<file path="src/rtl/obstacle_pkg.sv">
// Shared types and defaults for the obstacle spawn controller.
// Includes the FSM state encoding and the index-width helper used for lane and slot fields.
package obstacle_pkg;

   localparam int DEF_N       = 7;
   localparam int DEF_LANES   = 4;
   localparam int DEF_SLOTS   = 4;
   localparam int DEF_MIN_GAP = 20;
   localparam int DEF_GW      = 5;

   typedef enum logic [2:0] {
      IDLE,
      WAIT,
      PICK,
      ALLOC,
      OFFER
   } state_t;

   // Index width for a field selecting one of n items; never narrower than one bit.
   function automatic int idx_w(input int n);
      return (n > 1) ? $clog2(n) : 1;
   endfunction

endpackage

</file>
<file path="src/rtl/obstacle_slot_alloc.sv">
// Lowest-index free-slot finder: a purely combinational priority encoder.
// avail has a 1 for each slot that may be taken this cycle.
module obstacle_slot_alloc #(
   parameter int SLOTS = 4,
   parameter int SW    = 2
)(
   input  logic [SLOTS-1:0] avail,
   output logic             found,
   output logic [SW-1:0]    index
);

   // Scan from the top down so the lowest set bit is the last one written.
   always_comb begin
      found = 1'b0;
      index = '0;
      for (int i = SLOTS - 1; i >= 0; i--) begin
         if (avail[i]) begin
            found = 1'b1;
            index = SW'(i);
         end
      end
   end

endmodule

</file>
<file path="src/rtl/obstacle_spawn_ctrl.sv">
// Obstacle spawn scheduler: waits a random tick gap, picks a lane from the LFSR value,
// grabs the lowest free slot and offers the spawn to the renderer over valid/ready.
module obstacle_spawn_ctrl
   import obstacle_pkg::*;
#(
   parameter int N       = DEF_N,
   parameter int LANES   = DEF_LANES,
   parameter int SLOTS   = DEF_SLOTS,
   parameter int MIN_GAP = DEF_MIN_GAP,
   parameter int GW      = DEF_GW
)(
   input  logic                      clock,
   input  logic                      resetn,
   input  logic                      enable,
   input  logic                      tick,
   input  logic [N-1:0]              rnd,
   input  logic [SLOTS-1:0]          slot_free,
   output logic                      spawn_valid,
   input  logic                      spawn_ready,
   output logic [idx_w(LANES)-1:0]   spawn_lane,
   output logic [idx_w(SLOTS)-1:0]   spawn_slot,
   output logic [SLOTS-1:0]          slot_busy,
   output logic                      stalled,
   output logic [15:0]               spawn_count
);

   localparam int LW = idx_w(LANES);
   localparam int SW = idx_w(SLOTS);
   localparam int CW = $clog2(MIN_GAP + (2 ** GW));

   state_t            state;
   state_t            state_next;
   logic [CW-1:0]     countdown;
   logic [CW-1:0]     next_gap;
   logic [LW-1:0]     lane;
   logic [LW-1:0]     last_lane;
   logic [SW-1:0]     slot;
   logic [SLOTS-1:0]  occupied;
   logic [SLOTS-1:0]  accept_onehot;
   logic              accept;
   logic              found;
   logic [SW-1:0]     free_index;

   // A repeat of the previous lane is bumped to the next one so consecutive spawns differ.
   function automatic logic [LW-1:0] pick_lane(input logic [LW-1:0] raw,
                                                input logic [LW-1:0] last);
      return (raw == last) ? raw + LW'(1) : raw;
   endfunction

   function automatic logic [CW-1:0] gap_of(input logic [N-1:0] r);
      return CW'(MIN_GAP) + CW'(r[N-1 -: GW]);
   endfunction

   assign spawn_valid   = (state == OFFER);
   assign spawn_lane    = lane;
   assign spawn_slot    = slot;
   assign accept        = spawn_valid && spawn_ready;
   assign occupied      = slot_busy & ~slot_free;
   assign accept_onehot = accept ? (SLOTS'(1) << slot) : '0;

   obstacle_slot_alloc #(
      .SLOTS (SLOTS),
      .SW    (SW)
   ) u_slot_alloc (
      .avail (~occupied),
      .found (found),
      .index (free_index)
   );

   always_comb begin
      state_next = state;
      stalled    = 1'b0;
      unique case (state)
         IDLE:    if (enable) state_next = WAIT;
         WAIT:    if (tick && countdown == CW'(1)) state_next = PICK;
         PICK:    state_next = ALLOC;
         ALLOC: begin
            if (found) state_next = OFFER;
            else       stalled    = 1'b1;
         end
         OFFER:   if (spawn_ready) state_next = WAIT;
         default: state_next = IDLE;
      endcase
      if (!enable) state_next = IDLE;
   end

   always_ff @(posedge clock or negedge resetn) begin
      if (!resetn) begin
         state <= IDLE;
      end else begin
         state <= state_next;
      end
   end

   // Countdown only runs in WAIT; the new gap starts counting from the accepted handshake.
   always_ff @(posedge clock or negedge resetn) begin
      if (!resetn) begin
         countdown <= CW'(MIN_GAP);
      end else if (!enable) begin
         countdown <= CW'(MIN_GAP);
      end else if (accept) begin
         countdown <= next_gap;
      end else if (state == WAIT && tick) begin
         countdown <= countdown - CW'(1);
      end
   end

   always_ff @(posedge clock or negedge resetn) begin
      if (!resetn) begin
         lane     <= '0;
         next_gap <= '0;
         slot     <= '0;
      end else begin
         if (state == PICK) begin
            lane     <= pick_lane(rnd[LW-1:0], last_lane);
            next_gap <= gap_of(rnd);
         end
         if (state == ALLOC && found) begin
            slot <= free_index;
         end
      end
   end

   // Releases land every cycle regardless of state; an accepted slot wins over its own release.
   always_ff @(posedge clock or negedge resetn) begin
      if (!resetn) begin
         slot_busy   <= '0;
         last_lane   <= '0;
         spawn_count <= '0;
      end else begin
         slot_busy <= occupied | accept_onehot;
         if (accept) begin
            last_lane   <= lane;
            spawn_count <= spawn_count + 16'd1;
         end
      end
   end

endmodule
</file>
<file path="config.mk">
export PLATFORM = asap7
export DESIGN_NAME = obstacle_spawn_ctrl
export DESIGN_NICKNAME = d
export VERILOG_FILES = /design/src/rtl/obstacle_pkg.sv /design/src/rtl/obstacle_slot_alloc.sv /design/src/rtl/obstacle_spawn_ctrl.sv
export SDC_FILE = /design/constraint.sdc
export NUM_CORES = 1
export LEC_CHECK = 0
export ABC_AREA = 1
export BUFFER_PORTS_ARGS = -buffer_cell BUFx2_ASAP7_75t_R
export CAP_MARGIN = 10
export CORE_UTILIZATION = 40
export CORNER = BC
export CTS_CLUSTER_SIZE = 10
export DETAILED_ROUTE_END_ITERATION = 8
export GPL_TIMING_DRIVEN = 0
export PLACE_DENSITY = 0.67
export SYNTH_ARGS = -nofsm -noshare
export SYNTH_HDL_FRONTEND = slang
export SYNTH_SLANG_ARGS = --single-unit
export TNS_END_PERCENT = 30
</file>
<file path="constraint.sdc">
# times in ps, capacitances in fF
create_clock -name clock -period 270 [get_ports clock]
set_input_delay 54 -clock clock [delete_from_list [all_inputs] [get_ports clock]]
set_output_delay 54 -clock clock [all_outputs]
set_load 1 [all_outputs]
</file>
==> results_tabular.tex <==
\begin{tabular}{lr}
\hline
Metric & Value \\
\hline
\multicolumn{2}{l}{\textbf{Setup path}} \\
Worst path required time & 216 ps \\
Type of element capturing the critical path & output pin \\
Reg2Reg Depth & 6 \\
Reg2reg end & spawn\_lane[1] \\
Type of origin of the critical path & flop \\
Signal arrival time at the worst endpoint & 185 ps \\
Reg2Reg Setup Slack & 69 ps \\
Critical path class & reg2out \\
Crit Path Max Fanout & 4 \\
Beginning of the worst register-to-register path & state[2] \\
\multicolumn{2}{l}{\textbf{Finish}} \\
Net count, final & 345 \\
Final core utilization & 49.2\% \\
Final std cells w/o fill & 398 \\
Area taken by flip-flops and latches & 15.5 sq um \\
Layout overhead on the synthesized area & 21.2\% \\
Layout cell share with drive strength beyond 1 & 31.5\% \\
Antenna diode count & 0 \\
Layout fillers & 492 \\
Total area of multi-input combinational cells & 16.0 sq um \\
\multicolumn{2}{l}{\textbf{Timing}} \\
Time the worst path needs with I/O delays and setup & 239 ps \\
Worst relative slew slack & 57.4\% \\
Unrepaired setup endpoints after global routing & false \\
Worst hold slack & 19.8 ps \\
Number of failing hold endpoints at the final stage & 0 \\
Fin crit share & 88.6\% \\
Number of setup violations in the final report & 0 \\
Pin slew with the least headroom to its limit & 136 ps \\
Max-slew violations & 0 \\
Final sum of negative setup slack & 0 ps \\
Clock Skew & 3.53 ps \\
Highest clock rate & 4180 MHz \\
\multicolumn{2}{l}{\textbf{Die}} \\
Vertical die dimension & 11.3 microns \\
Die area & 127 sq um \\
Num ports & 42 \\
Number of cell rows & 34 \\
Floorplan core area & 84.8 sq um \\
Horizontal die dimension & 11.3 microns \\
Initial cell density of the core & 40.6\% \\
\multicolumn{2}{l}{\textbf{Global routing}} \\
Pin count of the biggest net entering global routing & 42 \\
Global-route wire length before repair & 954 microns \\
GRT Residual Overflow & 0 \\
Number of global-route vias before repair & 2162 \\
Global-route usage over all layers & 5.84\% \\
\multicolumn{2}{l}{\textbf{Clocking}} \\
Root cell of the clock tree & BUFx2\_ASAP7\_75t\_R \\
Post-CTS sizing & 0 \\
H-tree depth reported by CTS & 2 \\
Quantity of hold-fixing buffers added after cts & 0 \\
CTS buffer count & 5 \\
CTS tree & built \\
Later-pin clock latency in the skew report & 39 ps \\
TritonCTS sink count & 41 \\
Maximum clock insertion buffer count & 2 \\
Reg clk slew, reported paths & 27 ps \\
Count of buffers added by post-CTS timing repair for setup & 0 \\
\multicolumn{2}{l}{\textbf{Power and ir drop}} \\
Post-layout power & 0.000550 W \\
Pwr Density & 13200 mW/mm\^{}2 \\
Standby leakage power & 21.1 nW \\
Maximum ir drop on the vdd rail & 2.76 mV \\
\multicolumn{2}{l}{\textbf{Synth}} \\
Part of the Yosys area used for sequential elements & 45.2\% \\
Synthesized netlist cell count & 241 \\
Number of different library cells in the post-synthesis netlist & 32 \\
Synthesis Warnings & 1 \\
Synth Area per Inst & 0.143 sq um \\
Mapped Area & 34.4 sq um \\
Flops \& latches, synth & 41 \\
\multicolumn{2}{l}{\textbf{Detailed routing}} \\
Routed wirelength normalized by instance count & 1.40 microns \\
Total vias in the final route & 2256 \\
Detailed Route WL & 557 microns \\
Vias per cell & 5.67 \\
First-pass DRT Iterations & 3 \\
M2 Routed Length & 216 microns \\
Detailed-routed wire length on M3 & 280 microns \\
DRT antenna net count & 0 \\
Number of remaining DRC errors & 0 \\
Initial DRC Count & 37 \\
M4 wirelength from detailed routing & 35 microns \\
\multicolumn{2}{l}{\textbf{Min path}} \\
Min-delay worst type & in2reg \\
Startpoint of the lowest-slack hold path & rnd[4] \\
Hold EP & next\_gap[2] \\
Hold Path Stages & 2 \\
\multicolumn{2}{l}{\textbf{Run status}} \\
Run status & finished clean \\
\multicolumn{2}{l}{\textbf{Run}} \\
Number of violations of the max-capacitance limit & 0 \\
\multicolumn{2}{l}{\textbf{Place}} \\
Last weighted congestion value of the routability-driven placer & 0.520 \\
Estimated wirelength of the detail-placed design & 443 microns \\
Number of placed instances, taps included & 390 \\
Count of buffers inserted at the top-level ports & 41 \\
\hline
\end{tabular}
## worst max-delay path by stage
stage                       startpoint       endpoint
after detailed placement      state[2]  spawn_lane[1]
after CTS                     state[1]        stalled
after global placement    slot_free[2]        stalled
after floorplan               state[2]  spawn_lane[1]
final                         state[1]        stalled
after global routing          state[0]        stalled
## flip-flops by register name, indices dropped and copies added, names as in the netlist
register / flops
state: 3
last_lane: 2
spawn_count: 16
next_gap: 6
slot_busy: 4
spawn_slot: 2
countdown: 6
spawn_lane: 2
## Yosys cell counts
master	number	share of area (%)
INVx3_ASAP7_75t_R	1	0.21
OA21x2_ASAP7_75t_R	9	2.7
NAND2x1_ASAP7_75t_R	14	3.6
BUFx2_ASAP7_75t_R	1	0.21
NAND3x1_ASAP7_75t_R	3	1.4
AND4x1_ASAP7_75t_R	1	0.30
AND2x2_ASAP7_75t_R	11	2.8
INVx2_ASAP7_75t_R	4	0.68
NOR3x1_ASAP7_75t_R	3	1.4
AOI21x1_ASAP7_75t_R	11	3.7
AOI211x1_ASAP7_75t_R	1	0.51
TIEHIx1_ASAP7_75t_R	1	0.13
DFFASRHQNx1_ASAP7_75t_R	41	45
XOR2x2_ASAP7_75t_R	8	3.7
INVx1_ASAP7_75t_R	48	6.1
AOI22x1_ASAP7_75t_R	2	0.85
BUFx12f_ASAP7_75t_R	1	0.76
BUFx3_ASAP7_75t_R	1	0.25
AO32x1_ASAP7_75t_R	4	1.4
AND3x1_ASAP7_75t_R	5	1.3
OR2x2_ASAP7_75t_R	2	0.51
AO22x2_ASAP7_75t_R	1	0.42
NOR2x2_ASAP7_75t_R	5	2.1
XNOR2x2_ASAP7_75t_R	3	1.4
NOR3x2_ASAP7_75t_R	2	1.7
OR3x1_ASAP7_75t_R	2	0.51
OR4x1_ASAP7_75t_R	1	0.30
AO22x1_ASAP7_75t_R	2	0.76
OAI21x1_ASAP7_75t_R	9	3.0
AO21x1_ASAP7_75t_R	17	4.3
NOR2x1_ASAP7_75t_R	21	5.3
NAND2x2_ASAP7_75t_R	6	2.5
## stage by stage
stage / worst slack (ps) / area (sq um)
final: 30.8 / 41.7
after global routing: 23.6 / 41.7
after CTS: 30.0 / 41.7
after detailed placement: 74.6 / 41.1
after global placement: 75.2 / 41.1
after floorplan: 88.4 / 36.2
## layout by cell type, fill, tap and decap left out
cell type | synthesis | routed
AND2x2_ASAP7_75t_R | 11 | 11
AND3x1_ASAP7_75t_R | 5 | 5
AND4x1_ASAP7_75t_R | 1 | 1
AO21x1_ASAP7_75t_R | 17 | 17
AO22x1_ASAP7_75t_R | 2 | 2
AO22x2_ASAP7_75t_R | 1 | 1
AO32x1_ASAP7_75t_R | 4 | 4
AOI211x1_ASAP7_75t_R | 1 | 1
AOI21x1_ASAP7_75t_R | 11 | 11
AOI22x1_ASAP7_75t_R | 2 | 2
BUFx12f_ASAP7_75t_R | 1 | 1
BUFx2_ASAP7_75t_R | 1 | 50
BUFx3_ASAP7_75t_R | 1 | 1
DFFASRHQNx1_ASAP7_75t_R | 41 | 41
INVx1_ASAP7_75t_R | 48 | 48
INVx2_ASAP7_75t_R | 4 | 4
INVx3_ASAP7_75t_R | 1 | 1
NAND2x1_ASAP7_75t_R | 14 | 14
NAND2x2_ASAP7_75t_R | 6 | 6
NAND3x1_ASAP7_75t_R | 3 | 3
NOR2x1_ASAP7_75t_R | 21 | 21
NOR2x2_ASAP7_75t_R | 5 | 5
NOR3x1_ASAP7_75t_R | 3 | 3
NOR3x2_ASAP7_75t_R | 2 | 2
OA21x2_ASAP7_75t_R | 9 | 9
OAI21x1_ASAP7_75t_R | 9 | 9
OR2x2_ASAP7_75t_R | 2 | 2
OR3x1_ASAP7_75t_R | 2 | 2
OR4x1_ASAP7_75t_R | 1 | 1
TIEHIx1_ASAP7_75t_R | 1 | 41
XNOR2x2_ASAP7_75t_R | 3 | 3
XOR2x2_ASAP7_75t_R | 8 | 8
## power breakdown
group,internal [W],switching (W)
Sequential,0.000231,0.0000323
Combinational,0.0000869,0.0000885
Clock,0.0000392,0.0000721
## critical path, stage by stage (launching register included)
cell and delay [ps]:
DFFASRHQNx1_ASAP7_75t_R 57, INVx1_ASAP7_75t_R 14, AND3x1_ASAP7_75t_R 29, AND3x1_ASAP7_75t_R 28, BUFx2_ASAP7_75t_R 17
## cells by family (layout without fill, tap and decap cells)
kind of cell,after synthesis,in the layout,share of synthesized area (%)
AOI/OAI and AO/OA,56,56,17.7
xor gates and xnor gates,11,11,5.12
buffers and inverters,56,105,8.22
DFF,41,41,45.2
other,1,41,0.127
and+or+nand+nor,76,76,23.7
## layout make-up
type / instances / share of cell area [%]
inverters: 53 / 5.77
multi-input cells: 143 / 38.4
plain buffers: 3 / 1.01
repair buffers: 41 / 7.16
tie cells: 41 / 4.30
flip-flops and latches: 41 / 37.2
clock buffers: 8 / 1.40
well taps: 68 / 4.75
## per-layer routing
layer	part of all wire [%]	GRT usage (%)
M2	39	12.5
M3	50	12.1
M4	6.3	1.97
M5	4.5	1.94
M6	0	0
M7	0	0
Note: power is estimated with default switching activity, not from simulation.
